===== config.mk =====
export PLATFORM = asap7
export DESIGN_NAME = mem_access_ctrl
export DESIGN_NICKNAME = d
export VERILOG_FILES = /design/src/rtl/mem_access_ctrl.sv
export SDC_FILE = /design/constraint.sdc
export NUM_CORES = 1
export LEC_CHECK = 0
export BUFFER_PORTS_ARGS = -buffer_cell BUFx4_ASAP7_75t_R
export CORE_MARGIN = 1
export CORE_UTILIZATION = 45
export CORNER = TC
export CTS_CLUSTER_SIZE = 12
export DETAILED_ROUTE_END_ITERATION = 6
export PLACE_DENSITY = 0.71
export SLEW_MARGIN = 20
export SYNTH_ARGS = -nofsm -noshare
export SYNTH_HDL_FRONTEND = slang
export SYNTH_SLANG_ARGS = --single-unit

===== constraint.sdc =====
# times in ps, capacitances in fF
create_clock -name clk -period 720 [get_ports clk]
set_input_delay 144 -clock clk [delete_from_list [all_inputs] [get_ports clk]]
set_output_delay 144 -clock clk [all_outputs]
set_load 1 [all_outputs]

===== src/rtl/mem_access_ctrl.sv =====
// Command-driven initiator for the 8x4 scratch memory: set-up/strobe write sequencing, read data
// returned on a valid/ready response channel. Define MEM_ACCESS_WR_ACK_EN to add a write acknowledge.
module mem_access_ctrl #(
    parameter int ADDR_W = 3,
    parameter int DATA_W = 4
) (
    input  logic              clk,
    input  logic              rst_n,
    input  logic              cmd_valid,
    output logic              cmd_ready,
    input  logic              cmd_wr,
    input  logic [ADDR_W-1:0] cmd_addr,
    input  logic [ADDR_W-1:0] cmd_len,
    input  logic [DATA_W-1:0] cmd_wdata,
    output logic              rsp_valid,
    input  logic              rsp_ready,
    output logic [DATA_W-1:0] rsp_data,
    output logic              rsp_last,
    output logic [ADDR_W-1:0] mem_addr,
    output logic [DATA_W-1:0] mem_wdata,
    output logic              mem_wr,
    input  logic [DATA_W-1:0] mem_rdata,
    output logic              busy
);

    // Handshakes: cmd transfers on a rising edge with cmd_valid & cmd_ready; a response word
    // transfers on a rising edge with rsp_valid & rsp_ready and is held unchanged until then.
    typedef enum logic [2:0] {
        IDLE      = 3'd0,
        WR_SETUP  = 3'd1,
        WR_STROBE = 3'd2,
        RD_ADDR   = 3'd3,
        RD_RESP   = 3'd4
    } state_e;

    state_e            state_q, state_d;
    logic [ADDR_W-1:0] idx_q, idx_d;
    logic [ADDR_W-1:0] start_q, start_d;
    logic [ADDR_W-1:0] len_q, len_d;
    logic [DATA_W-1:0] wdata_q, wdata_d;
    logic              cmd_ready_q, cmd_ready_d;
    logic              rsp_valid_q, rsp_valid_d;
    logic [DATA_W-1:0] rsp_data_q, rsp_data_d;
    logic              rsp_last_q, rsp_last_d;
    logic [ADDR_W-1:0] mem_addr_q, mem_addr_d;
    logic [DATA_W-1:0] mem_wdata_q, mem_wdata_d;
    logic              mem_wr_q, mem_wr_d;
    logic              busy_q, busy_d;
    logic [ADDR_W-1:0] next_idx;

    assign next_idx = idx_q + ADDR_W'(1);

    always_ff @(posedge clk or negedge rst_n) begin
        if (!rst_n) begin
            state_q     <= IDLE;
            idx_q       <= '0;
            start_q     <= '0;
            len_q       <= '0;
            wdata_q     <= '0;
            cmd_ready_q <= 1'b0;
            rsp_valid_q <= 1'b0;
            rsp_data_q  <= '0;
            rsp_last_q  <= 1'b0;
            mem_addr_q  <= '0;
            mem_wdata_q <= '0;
            mem_wr_q    <= 1'b0;
            busy_q      <= 1'b0;
        end else begin
            state_q     <= state_d;
            idx_q       <= idx_d;
            start_q     <= start_d;
            len_q       <= len_d;
            wdata_q     <= wdata_d;
            cmd_ready_q <= cmd_ready_d;
            rsp_valid_q <= rsp_valid_d;
            rsp_data_q  <= rsp_data_d;
            rsp_last_q  <= rsp_last_d;
            mem_addr_q  <= mem_addr_d;
            mem_wdata_q <= mem_wdata_d;
            mem_wr_q    <= mem_wr_d;
            busy_q      <= busy_d;
        end
    end

    always_comb begin
        state_d     = state_q;
        idx_d       = idx_q;
        start_d     = start_q;
        len_d       = len_q;
        wdata_d     = wdata_q;
        cmd_ready_d = cmd_ready_q;
        rsp_valid_d = rsp_valid_q;
        rsp_data_d  = rsp_data_q;
        rsp_last_d  = rsp_last_q;
        mem_addr_d  = mem_addr_q;
        mem_wdata_d = mem_wdata_q;
        mem_wr_d    = mem_wr_q;

        case (state_q)
            IDLE: begin
                cmd_ready_d = 1'b1;
                // Accept uses the registered ready, so nothing is taken on the first edge out of reset.
                if (cmd_valid && cmd_ready_q) begin
                    start_d     = cmd_addr;
                    len_d       = cmd_len;
                    wdata_d     = cmd_wdata;
                    idx_d       = '0;
                    cmd_ready_d = 1'b0;
                    mem_addr_d  = cmd_addr;
                    mem_wr_d    = 1'b0;
                    if (cmd_wr) begin
                        mem_wdata_d = cmd_wdata;
                        state_d     = WR_SETUP;
                    end else begin
                        state_d = RD_ADDR;
                    end
                end
            end
            WR_SETUP: begin
                mem_wr_d = 1'b1;
                state_d  = WR_STROBE;
            end
            WR_STROBE: begin
                mem_wr_d = 1'b0;
                if (idx_q < len_q) begin
                    idx_d       = next_idx;
                    mem_addr_d  = start_q + next_idx;
                    mem_wdata_d = wdata_q + DATA_W'(next_idx);
                    state_d     = WR_SETUP;
                end else begin
`ifdef MEM_ACCESS_WR_ACK_EN
                    // Write acknowledge reuses the read response state; idx == len so it exits to IDLE.
                    rsp_valid_d = 1'b1;
                    rsp_last_d  = 1'b1;
                    rsp_data_d  = '0;
                    state_d     = RD_RESP;
`else
                    cmd_ready_d = 1'b1;
                    state_d     = IDLE;
`endif
                end
            end
            RD_ADDR: begin
                rsp_data_d  = mem_rdata;
                rsp_valid_d = 1'b1;
                rsp_last_d  = (idx_q == len_q);
                state_d     = RD_RESP;
            end
            RD_RESP: begin
                if (rsp_ready) begin
                    rsp_valid_d = 1'b0;
                    rsp_last_d  = 1'b0;
                    if (idx_q < len_q) begin
                        idx_d      = next_idx;
                        mem_addr_d = start_q + next_idx;
                        state_d    = RD_ADDR;
                    end else begin
                        cmd_ready_d = 1'b1;
                        state_d     = IDLE;
                    end
                end
            end
            default: begin
                state_d = IDLE;
            end
        endcase

        busy_d = (state_d != IDLE);
    end

    assign cmd_ready = cmd_ready_q;
    assign rsp_valid = rsp_valid_q;
    assign rsp_data  = rsp_data_q;
    assign rsp_last  = rsp_last_q;
    assign mem_addr  = mem_addr_q;
    assign mem_wdata = mem_wdata_q;
    assign mem_wr    = mem_wr_q;
    assign busy      = busy_q;

endmodule


==> metrics.cfg, run 1 <==
[timing]
layout_min_cycle_time_ps = 332
rsz0062_at_grt = no
slew_limit_fails = 0
max-slew-margin-rel_pct = 57.4
final-hold-violation-count = 0
worst_pin_slew_ps = 136
fmax_mhz = 3010
fin_setup_tns_ps = 0
layout_worst_path_cycle_share_pct = 46.1
skew_ps = 5.74
finalSetupViolCount = 0

[clock_tree]
cts_tree = done
post_cts.resized_instances = 0
cts_sinks = 32
insertion_delay_ps = 52
post_cts_hold_buffer_count = 0
cts_made_buffers = 5
cts.repair_timing.setup_buffer_count = 0
cts.htree.levels = 2
clockBufferDepth = 2
reg_clk_slew_reported_paths_ps = 30
root_buffer = BUFx2_ASAP7_75t_R

[placement]
post-dp-hpwl_um = 390
dpl.cell_count = 303
finalWeightedCongestion = 0.521
place_area_um2 = 33.3
placement.io_buffers = 34

[final_layout]
post_route_insts_no_fill = 311
post_route_cells_drive_above_1_share_pct = 31.0
final_nets = 276
antenna-diode-count = 0
area.growth.synth_to_final_pct = 23.6
postLayoutCellArea_um2 = 34.2

[detailed_routing]
remaining_drcs = 0
wl_m4_um = 45
wl_m2_um = 191
per_cell_via_count_in_the_routed_design = 6.32
final_antenna_net_count = 0
drt_wl_total_um = 507
route.detailed.wl_per_inst_um = 1.63
drt_pass1_iterations = 2
dr.first_iter.drc_count = 53
m3RoutedLength_um = 242
route.vias.total = 1966

[power_and_ir_drop]
power_frac_clock_pct = 12.1
cellInternalPower_uw = 210
net_switching_uw = 130
cellPowerDensity_nw_per_um2 = 9920
worst_ir_drop_vdd_mv = 1.93
sw_frac_of_total_pct = 38.2
power.combinational.fraction_pct = 54.8
seqPwrFrac_pct = 33.1
total_leakage_power_nw = 22.6

[floorplanning]
start_util_pct = 47.1
fp.dieW_um = 9.85
ioPinCount = 35
num_rows = 28
die_area_um2 = 96.9
die_h_um = 9.85
core_area_um2 = 58.8

[setup_path]
arrival_ps = 188
cp-end-kind = primary output
ordered_list_of_cells_on_the_worst_path = INVx1 -> BUFx4
r2r_setup_slack_ps = 397
setup.worst_path.end = cmd_ready
timing.critical_path.slowest_stage_cell = DFFASRHQNx1_ASAP7_75t_R
path_max_fanout = 5
critical_path_class = reg2out
worst_r2r_startpoint = idx_q[0]$_DFFE_PN0P_
r2r_cells = 5
cp_launch_type = flip-flop
cp-startpoint = cmd_ready$_DFFE_PN0P_
worstPathRequired_ps = 576
crit-reg2reg-capture = mem_wdata[3]$_DFFE_PN0P_
delay_contributed_by_the_slowest_stage_of_the_critical_path_ps = 74

[grt]
grt_pass1_wl_um = 826
groute.usage.overall_pct = 6.65
globalRoute.totalOverflow = 0
grt_max_degree = 33
first_global_vias = 1806

[synth]
ys.warnings.count = 1
dominantRegCellSynth = DFFASRHQNx1_ASAP7_75t_R
synth_common_cells = 32 x DFFASRHQNx1_ASAP7_75t_R, 27 x INVx1_ASAP7_75t_R, 19 x AO21x1_ASAP7_75t_R
synthesis.instances = 190
netlist_top_cells_area = DFFASRHQNx1_ASAP7_75t_R 44%, AO21x1_ASAP7_75t_R 6.0%, AO221x1_ASAP7_75t_R 4.7%
synth_seq_cells = 32
synthDistinctLibCells = 37
seq_total_area_yosys_pct = 43.8
synth_area_um2 = 27.7
synth-async-reset-ratio_pct = 100
synth_top_cell_area_share_pct = 43.8
dominant_cell_by_count_in_the_synthesized_netlist = DFFASRHQNx1_ASAP7_75t_R
postSynthAreaPerCell_um2 = 0.146
synth_top_cell_by_area = DFFASRHQNx1_ASAP7_75t_R

[worst_hold_path]
min_path_type = reg2reg
hold_depth = 2

[job]
max_cap_violations = 0

[run_status]
outcome = complete, no violations

per-layer routing:
layer  track usage, %  share of wire, %  vias to the layer above
M4               2.37               8.9                       33
M2               15.0                38                     1074
M3               12.3                48                      124
M7                  0                 0                        -
M5               3.12               5.5                        0
M6                  0                 0                        0
M1                  -                 -                      735
cells by family after synthesis:
family / after synthesis / synth area share (%)
adders and majority gates: 3 / 2.21
other: 1 / 0.158
AOI/OAI and AO/OA: 55 / 22.5
buffers and inverters: 37 / 8.11
and+or+nand+nor: 52 / 17.4
DFF: 32 / 43.8
xor gates and xnor gates: 10 / 5.79
sequential cells by signal, indices dropped and copies added, names as in the netlist, 3 cells and up:
| register | cells |
|---|---|
| mem_wdata | 4 |
| rsp_data | 4 |
| idx_q | 3 |
| mem_addr | 3 |
| state_q | 3 |
| len_q | 3 |
| start_q | 3 |
| wdata_q | 4 |
through the flow:
stage | hold WS (ps) | utilization [%] | setup WS, ps | power [mW]
2_1_floorplan | 70.6 | - | 426 | 0.268
3_3_place_gp | 69.5 | 56.6 | 377 | 0.299
3_5_place_dp | 70.3 | 56.6 | 374 | 0.301
4_1_cts | 69.5 | 58.2 | 388 | 0.341
5_1_grt | 71.8 | 58.2 | 383 | 0.353
6_report | 69.4 | 58.2 | 388 | 0.340
power by group through the flow:
stage | Combinational, mW | Clock (mW) | Sequential [mW]
after floorplan | 0.165 | 0 | 0.103
after global placement | 0.185 | 0 | 0.114
after detailed placement | 0.187 | 0 | 0.114
after CTS | 0.187 | 0.0416 | 0.113
after global routing | 0.195 | 0.0432 | 0.114
final | 0.186 | 0.0410 | 0.112
critical path, delay by kind of cell, from the launching register on:
family,cells,cell delay [ps]
buffers and inverters,2,62
DFF,1,74
final cells by class:
type,count,area (µm²)
tie cells,32,1.40
fillers,300,24.6
well taps,56,1.63
multi-input cells,120,13.3
repair buffers,34,3.47
flip-flops and latches,32,12.1
inverters,29,1.37
clock buffers,8,0.948
placed cells by master, fill, tap and decap left out, types with 4 or more instances in the layout:
cell / n
NAND2x1_ASAP7_75t_R: 15
DFFASRHQNx1_ASAP7_75t_R: 32
TIEHIx1_ASAP7_75t_R: 32
XNOR2x2_ASAP7_75t_R: 7
OA21x2_ASAP7_75t_R: 12
AO221x1_ASAP7_75t_R: 9
NOR2x1_ASAP7_75t_R: 8
AND3x1_ASAP7_75t_R: 9
OAI21x1_ASAP7_75t_R: 4
AND2x2_ASAP7_75t_R: 7
INVx1_ASAP7_75t_R: 27
BUFx2_ASAP7_75t_R: 5
AO21x1_ASAP7_75t_R: 19
BUFx4_ASAP7_75t_R: 34
how the worst min path moves through the flow:
stage | start | end | slack [ps]
floorplan | rsp_valid$_DFFE_PN0P_ | rsp_valid$_DFFE_PN0P_ | 71
global placement | rsp_data[1]$_DFFE_PN0P_ | rsp_data[1]$_DFFE_PN0P_ | 69
detailed placement | rsp_data[2]$_DFFE_PN0P_ | rsp_data[2]$_DFFE_PN0P_ | 70
CTS | rsp_data[3]$_DFFE_PN0P_ | rsp_data[3]$_DFFE_PN0P_ | 69
global route | rsp_data[3]$_DFFE_PN0P_ | rsp_data[3]$_DFFE_PN0P_ | 72
finish | rsp_data[3]$_DFFE_PN0P_ | rsp_data[3]$_DFFE_PN0P_ | 69
Note: power is estimated with default switching activity, not from simulation.
==> run 2: changes to the inputs <==
- PLACE_DENSITY: 0.71 -> 0.74
- clock period: 720 -> 290 ps (I/O delays scaled with it)
==> run 2 against run 1 <==
Setup slack got worse by 380 ps. Clock skew decreased by 1.6 ps. Flip-flop and latch count is the same. Sequential share of layout area decreased by 0.84 points. Wire length is 0.59% higher. Combinational power grew to 2.8 times the previous value. Clock-buffer cell count unchanged. Final cell count rose by 3.5%. Via count rose by 2.2%. Clock power increased by 88%. Critical path type is now reg2reg.
==> metrics.cfg, run 2 (synthesis gave the netlist of run 1 again) <==
[power_and_ir_drop]
total_leakage_power_nw = 23.9  ; was 22.6 nW
worst_ir_drop_vdd_mv = 4.68  ; was 1.93 mV
seqPwrFrac_pct = 30.3  ; was 33.1%
sw_frac_of_total_pct = 38.3  ; was 38.2%
net_switching_uw = 326  ; was 130 µW
cellInternalPower_uw = 525  ; was 210 µW
power.combinational.fraction_pct = 60.7  ; was 54.8%
power_frac_clock_pct = 9.1  ; was 12.1%
cellPowerDensity_nw_per_um2 = 24300  ; was 9920 nW/µm²

[setup_path]
cp-end-kind = flip-flop  ; was primary output
ordered_list_of_cells_on_the_worst_path = BUFx6f -> INVx5 -> OR3x1 -> AO221x2 -> AO21x2 -> INVx4 -> OA21x2  ; was INVx1 -> BUFx4
timing.critical_path.slowest_stage_cell = DFFASRHQNx1_ASAP7_75t_R  ; unchanged
delay_contributed_by_the_slowest_stage_of_the_critical_path_ps = 69  ; was 74 ps
path_max_fanout = 8  ; was 5
arrival_ps = 312  ; was 188 ps
worstPathRequired_ps = 324  ; was 576 ps
cp_launch_type = flip-flop  ; unchanged
critical_path_class = reg2reg  ; was reg2out

[grt]
globalRoute.totalOverflow = 0  ; unchanged
groute.usage.overall_pct = 6.76  ; was 6.65%
first_global_vias = 1898  ; was 1806
grt_pass1_wl_um = 847  ; was 826 µm
grt_max_degree = 33  ; unchanged

[timing]
layout_worst_path_cycle_share_pct = 95.8
worst_pin_slew_ps = 78.5  ; was 136 ps
final-hold-violation-count = 0  ; unchanged
slew_limit_fails = 0  ; unchanged
fmax_mhz = 3600
skew_ps = 4.13  ; was 5.74 ps
rsz0062_at_grt = no  ; unchanged
max-slew-margin-rel_pct = 75.5  ; was 57.4%
layout_min_cycle_time_ps = 278
fin_setup_tns_ps = 0  ; unchanged
finalSetupViolCount = 0  ; unchanged

[clock_tree]
root_buffer = BUFx2_ASAP7_75t_R  ; unchanged
clockBufferDepth = 2  ; unchanged
post_cts_hold_buffer_count = 0  ; unchanged
cts_sinks = 32  ; unchanged
cts.htree.levels = 2  ; unchanged
insertion_delay_ps = 50  ; was 52 ps
reg_clk_slew_reported_paths_ps = 28  ; was 30 ps
cts_tree = done  ; unchanged
cts_made_buffers = 5  ; unchanged

[detailed_routing]
route.detailed.wl_per_inst_um = 1.58  ; was 1.63 µm
route.vias.total = 2009  ; was 1966
drt_wl_total_um = 510  ; was 507 µm
dr.first_iter.drc_count = 29  ; was 53
final_antenna_net_count = 0  ; unchanged
remaining_drcs = 0  ; unchanged
m3RoutedLength_um = 243  ; was 242 µm
wl_m2_um = 194  ; was 191 µm
wl_m4_um = 49  ; was 45 µm
drt_pass1_iterations = 4  ; was 2
per_cell_via_count_in_the_routed_design = 6.24  ; was 6.32

[placement]
post-dp-hpwl_um = 403  ; was 390 µm
finalWeightedCongestion = 0.532  ; was 0.521
placement.io_buffers = 34  ; unchanged

[final_layout]
post_route_cells_drive_above_1_share_pct = 34.2  ; was 31.0%
layout.cells.most_common_list = 34 x BUFx4_ASAP7_75t_R, 32 x DFFASRHQNx1_ASAP7_75t_R, 32 x TIEHIx1_ASAP7_75t_R, 27 x INVx1_ASAP7_75t_R, 19 x AO21x1_ASAP7_75t_R  ; unchanged
area.growth.synth_to_final_pct = 26.6  ; was 23.6%
final_nets = 287  ; was 276
post-route-util_pct = 59.6  ; was 58.2%
layout_commonest_cell = BUFx4_ASAP7_75t_R  ; unchanged
multi_input_comb_area_um2 = 13.3  ; about the same
seq_area_um2 = 12.1  ; unchanged
antenna-diode-count = 0  ; unchanged
final.fill_count = 332  ; was 300

[floorplanning]
die_area_um2 = 96.9  ; unchanged
core_area_um2 = 58.8  ; unchanged
fp.dieW_um = 9.85  ; unchanged
ioPinCount = 35  ; unchanged
die_h_um = 9.85  ; unchanged
start_util_pct = 47.1  ; unchanged
num_rows = 28  ; unchanged

[job]
max_cap_violations = 0  ; unchanged

[run_status]
outcome = complete, no violations  ; unchanged

[worst_hold_path]
min_path_type = in2async  ; was reg2reg

==> run 2: critical path: cells and delay by family (launching register included) <==
family | cells | cell delay (ps)
AOI/OAI and AO/OA | 3 | 105
buffers and inverters | 3 | 51
DFF | 1 | 69
and+or+nand+nor | 1 | 34
==> run 2: final timing paths <==
kind | start | end | slack, ps | cells after the start
max reg2reg | idx_q[0]$_DFFE_PN0P_ | mem_addr[0]$_DFFE_PN0P_ | 12 | 7
min in group clk | rsp_ready | state_q[2]$_DFF_PN0_ | 27 | 2
min reg2reg | rsp_data[1]$_DFFE_PN0P_ | rsp_data[1]$_DFFE_PN0P_ | 69 | 2
max | idx_q[0]$_DFFE_PN0P_ | mem_addr[0]$_DFFE_PN0P_ | 12 | 7
min | rst_n | rsp_data[0]$_DFFE_PN0P_ | 17 | 1
max in group asynchronous | rst_n | wdata_q[1]$_DFFE_PN0P_ | 248 | 1
==> run 2: cell type report <==
class	instances	share of cell area, %
Multi-Input combinational cell	120	37.9
Sequential cell	32	34.6
Timing Repair Buffer	45	13.0
Tap cell	56	4.66
Tie cell	32	3.99
Inverter	29	3.91
Clock buffer	8	1.95
==> run 2: stage by stage <==
stage               instance area (µm²)  power [mW]  setup WS (ps)  hold slack (ps)  cells
CTS                                35.1       0.853           7.19             15.9    322
detailed placement                 34.4       0.777           14.4             70.3    314
finish                             35.1       0.851           12.0             16.5    322
global placement                   34.4       0.773           18.7             69.7    314
global route                       35.1       0.886           4.55             14.7    322
floorplan                          29.1       0.666           5.32             36.8    221
==> run 2: per-layer routing <==
| layer | GRT usage (%) | share of wire (%) |
|---|---|---|
| M6 | 0 | 0 |
| M7 | 0 | 0 |
| M2 | 15.1 | 38 |
| M4 | 2.37 | 9.6 |
| M5 | 2.60 | 4.5 |
| M3 | 13.1 | 48 |
==> run 2: timing repair <==
action / in CTS / in global routing
hold endpoints to repair: 0 / 0
gates resized for setup: 0 / 1
endpoints found under the setup margin: 0 / 2
setup buffers: 0 / 0
==> run 2: power by group through the flow <==
| stage | Combinational (mW) | Clock (mW) | Sequential [mW] |
|---|---|---|---|
| after floorplan | 0.410 | 0 | 0.257 |
| after global placement | 0.512 | 0 | 0.261 |
| after detailed placement | 0.515 | 0 | 0.262 |
| after CTS | 0.517 | 0.0780 | 0.258 |
| after global routing | 0.542 | 0.0826 | 0.262 |
| final | 0.516 | 0.0772 | 0.258 |
==> run 3: changes to the inputs <==
- CELL_PAD_IN_SITES_DETAIL_PLACEMENT: not set -> 1
- CELL_PAD_IN_SITES_GLOBAL_PLACEMENT: not set -> 1
- CORE_UTILIZATION: 45 -> 41
- CTS_CLUSTER_SIZE: 12 -> 16
- PLACE_DENSITY: 0.74 -> 0.81
==> run 3 against run 2 <==
Critical path depth unchanged. Utilization decreased by 5.9 points. Wire length increased by 12%. Sequential share of layout area decreased by 0.44 points. Clock-buffer cell count decreased by 1. Power increased by 1.8%. Global-route usage increased by 0.46 points. First-iteration DRC count increased by 24%. Clock power increased by 8.2%. Sequential power about the same. Clock skew decreased by 0.36 ps.
==> metrics.cfg, run 3 (synthesis gave the netlist of run 1 again) <==
[final_layout]
final.fill_count = 469  ; was 332
area.growth.synth_to_final_pct = 28.2  ; was 26.6%
antenna-diode-count = 0  ; unchanged
final_nets = 292  ; was 287
layout_commonest_cell = BUFx4_ASAP7_75t_R  ; unchanged
post_route_insts_no_fill = 330  ; was 322
post_route_cells_drive_above_1_share_pct = 34.8  ; was 34.2%
layout.cells.most_common_list = 34 x BUFx4_ASAP7_75t_R, 32 x DFFASRHQNx1_ASAP7_75t_R, 32 x TIEHIx1_ASAP7_75t_R, 27 x INVx1_ASAP7_75t_R, 19 x AO21x1_ASAP7_75t_R  ; unchanged

[detailed_routing]
remaining_drcs = 0  ; unchanged
per_cell_via_count_in_the_routed_design = 6.06  ; was 6.24
drt_wl_total_um = 569  ; was 510 µm
drt_pass1_iterations = 4  ; unchanged
route.vias.total = 1999  ; was 2009
route.detailed.wl_per_inst_um = 1.72  ; was 1.58 µm
final_antenna_net_count = 0  ; unchanged
dr.first_iter.drc_count = 36  ; was 29

[power_and_ir_drop]
power.combinational.fraction_pct = 60.4  ; was 60.7%
power_frac_clock_pct = 9.6  ; was 9.1%
seqPwrFrac_pct = 29.9  ; was 30.3%
cellInternalPower_uw = 535  ; was 525 µW
total_leakage_power_nw = 24.5  ; was 23.9 nW
net_switching_uw = 331  ; was 326 µW
cellPowerDensity_nw_per_um2 = 24400  ; was 24300 nW/µm²
sw_frac_of_total_pct = 38.2  ; was 38.3%
worst_ir_drop_vdd_mv = 4.32  ; was 4.68 mV

[timing]
finalSetupViolCount = 0  ; unchanged
final-hold-violation-count = 0  ; unchanged
fin_setup_tns_ps = 0  ; unchanged
slew_limit_fails = 0  ; unchanged
fmax_mhz = 3560  ; was 3600 MHz
layout_min_cycle_time_ps = 281  ; was 278 ps
skew_ps = 3.76  ; was 4.13 ps
worst_pin_slew_ps = 77.1  ; was 78.5 ps
layout_worst_path_cycle_share_pct = 97.0  ; was 95.8%
rsz0062_at_grt = no  ; unchanged
max-slew-margin-rel_pct = 75.9  ; was 75.5%

[setup_path]
delay_contributed_by_the_slowest_stage_of_the_critical_path_ps = 64  ; was 69 ps
crit_path_cell_count = 7  ; unchanged
worst_r2r_startpoint = idx_q[0]$_DFFE_PN0P_  ; unchanged
arrival_ps = 316  ; was 312 ps
worstPathRequired_ps = 325  ; was 324 ps
r2r_setup_slack_ps = 9  ; was 12 ps
cp_launch_type = flip-flop  ; unchanged
ordered_list_of_cells_on_the_worst_path = BUFx3 -> INVx5 -> OR3x1 -> AO221x1 -> AO21x2 -> INVx4 -> OA21x2  ; was BUFx6f -> INVx5 -> OR3x1 -> AO221x2 -> AO21x2 -> INVx4 -> OA21x2
path_max_fanout = 7  ; was 8
critical_path_class = reg2reg  ; unchanged
cp.buffers_inverters = 3  ; unchanged
r2r_cells = 7  ; unchanged
crit-reg2reg-capture = mem_addr[1]$_DFFE_PN0P_  ; was mem_addr[0]$_DFFE_PN0P_
timing.critical_path.slowest_stage_cell = DFFASRHQNx1_ASAP7_75t_R  ; unchanged
cp-end-kind = flip-flop  ; unchanged
crit_family = compound AO/OA/AOI/OAI gates  ; unchanged
cp-startpoint = idx_q[0]$_DFFE_PN0P_  ; unchanged
setup.worst_path.end = mem_addr[1]$_DFFE_PN0P_  ; was mem_addr[0]$_DFFE_PN0P_

[clock_tree]
cts_tree = done  ; unchanged
post_cts.resized_instances = 0  ; unchanged
cts_made_buffers = 5  ; unchanged
cts_sinks = 32  ; unchanged
clockBufferDepth = 2  ; unchanged
post_cts_hold_buffer_count = 0  ; unchanged
root_buffer = BUFx2_ASAP7_75t_R  ; unchanged
cts.htree.levels = 2  ; unchanged
reg_clk_slew_reported_paths_ps = 30  ; was 28 ps
insertion_delay_ps = 51  ; was 50 ps

[worst_hold_path]
min_path_type = in2async  ; unchanged

[run_status]
outcome = complete, no violations  ; unchanged

[placement]
placement.io_buffers = 34  ; unchanged
post-dp-hpwl_um = 459  ; was 403 µm
finalWeightedCongestion = 0.518  ; was 0.532
dpl.cell_count = 322  ; was 314

[floorplanning]
fp.dieW_um = 10.2  ; was 9.85 µm
die_h_um = 10.2  ; was 9.85 µm
ioPinCount = 35  ; unchanged
start_util_pct = 41.9  ; was 47.1%
num_rows = 30  ; was 28
die_area_um2 = 104  ; was 96.9 µm²
core_area_um2 = 66.0  ; was 58.8 µm²

[job]
max_cap_violations = 0  ; unchanged

[grt]
first_global_vias = 1984  ; was 1898
groute.usage.overall_pct = 7.23  ; was 6.76%
grt_pass1_wl_um = 925  ; was 847 µm
globalRoute.totalOverflow = 0  ; unchanged
grt_max_degree = 33  ; unchanged

==> run 3: how the worst min path moves through the flow <==
stage / start / end / slack [ps] / depth (start not counted)
2_1_floorplan: rst_n / busy$_DFF_PN0_ / 37 / 0
3_3_place_gp: rsp_data[3]$_DFFE_PN0P_ / rsp_data[3]$_DFFE_PN0P_ / 70 / 2
3_5_place_dp: rsp_data[3]$_DFFE_PN0P_ / rsp_data[3]$_DFFE_PN0P_ / 71 / 2
4_1_cts: rst_n / mem_wdata[1]$_DFFE_PN0P_ / 16 / 1
5_1_grt: rst_n / mem_wdata[1]$_DFFE_PN0P_ / 14 / 1
6_report: rst_n / mem_wdata[2]$_DFFE_PN0P_ / 15 / 1
==> run 3: final cells by class <==
type | count | area [µm²] | area share (%)
tie | 32 | 1.40 | 3.94
inverter | 29 | 1.37 | 3.86
tap | 60 | 1.75 | 4.93
clock buffer | 7 | 0.714 | 2.01
sequential | 32 | 12.1 | 34.2
multi-input combinational | 120 | 13.3 | 37.4
timing repair buffer | 50 | 4.87 | 13.7
==> run 3: timing repair <==
| action | CTS | global route |
|---|---|---|
| pin swaps | 0 | 2 |
| setup buffers | 1 | 0 |
| endpoints found under the setup margin | 3 | 2 |
==> run 3: stage by stage <==
step / util (%) / setup slack (ps) / total power [mW] / instance area [µm²] / hold WS [ps]
after floorplan: - / 5.32 / 0.666 / 29.1 / 36.8
after global placement: 52.6 / 8.40 / 0.780 / 34.7 / 70.5
after detailed placement: 52.6 / 0.159 / 0.788 / 34.7 / 71.0
after CTS: 53.8 / 3.08 / 0.872 / 35.5 / 15.7
after global routing: 53.8 / 0.0547 / 0.900 / 35.5 / 14.4
final: 53.8 / 8.81 / 0.866 / 35.5 / 15.0
==> run 3: metal layers <==
layer | up-vias | GRT usage, % | routed length, µm
M1 | 766 | - | -
M2 | 1127 | 15.7 | 211
M3 | 79 | 14.3 | 288
M4 | 27 | 2.76 | 48
M5 | 0 | 2.59 | 22
M6 | 0 | 0 | 0
M7 | - | 0 | 0
==> run 3: power by group through the flow <==
stage | sequential (mW) | clock (mW) | combinational (mW)
2_1_floorplan | 0.257 | 0 | 0.410
4_1_cts | 0.260 | 0.0839 | 0.528
5_1_grt | 0.264 | 0.0884 | 0.548
6_report | 0.259 | 0.0835 | 0.523
3_3_place_gp | 0.264 | 0 | 0.517
3_5_place_dp | 0.265 | 0 | 0.524
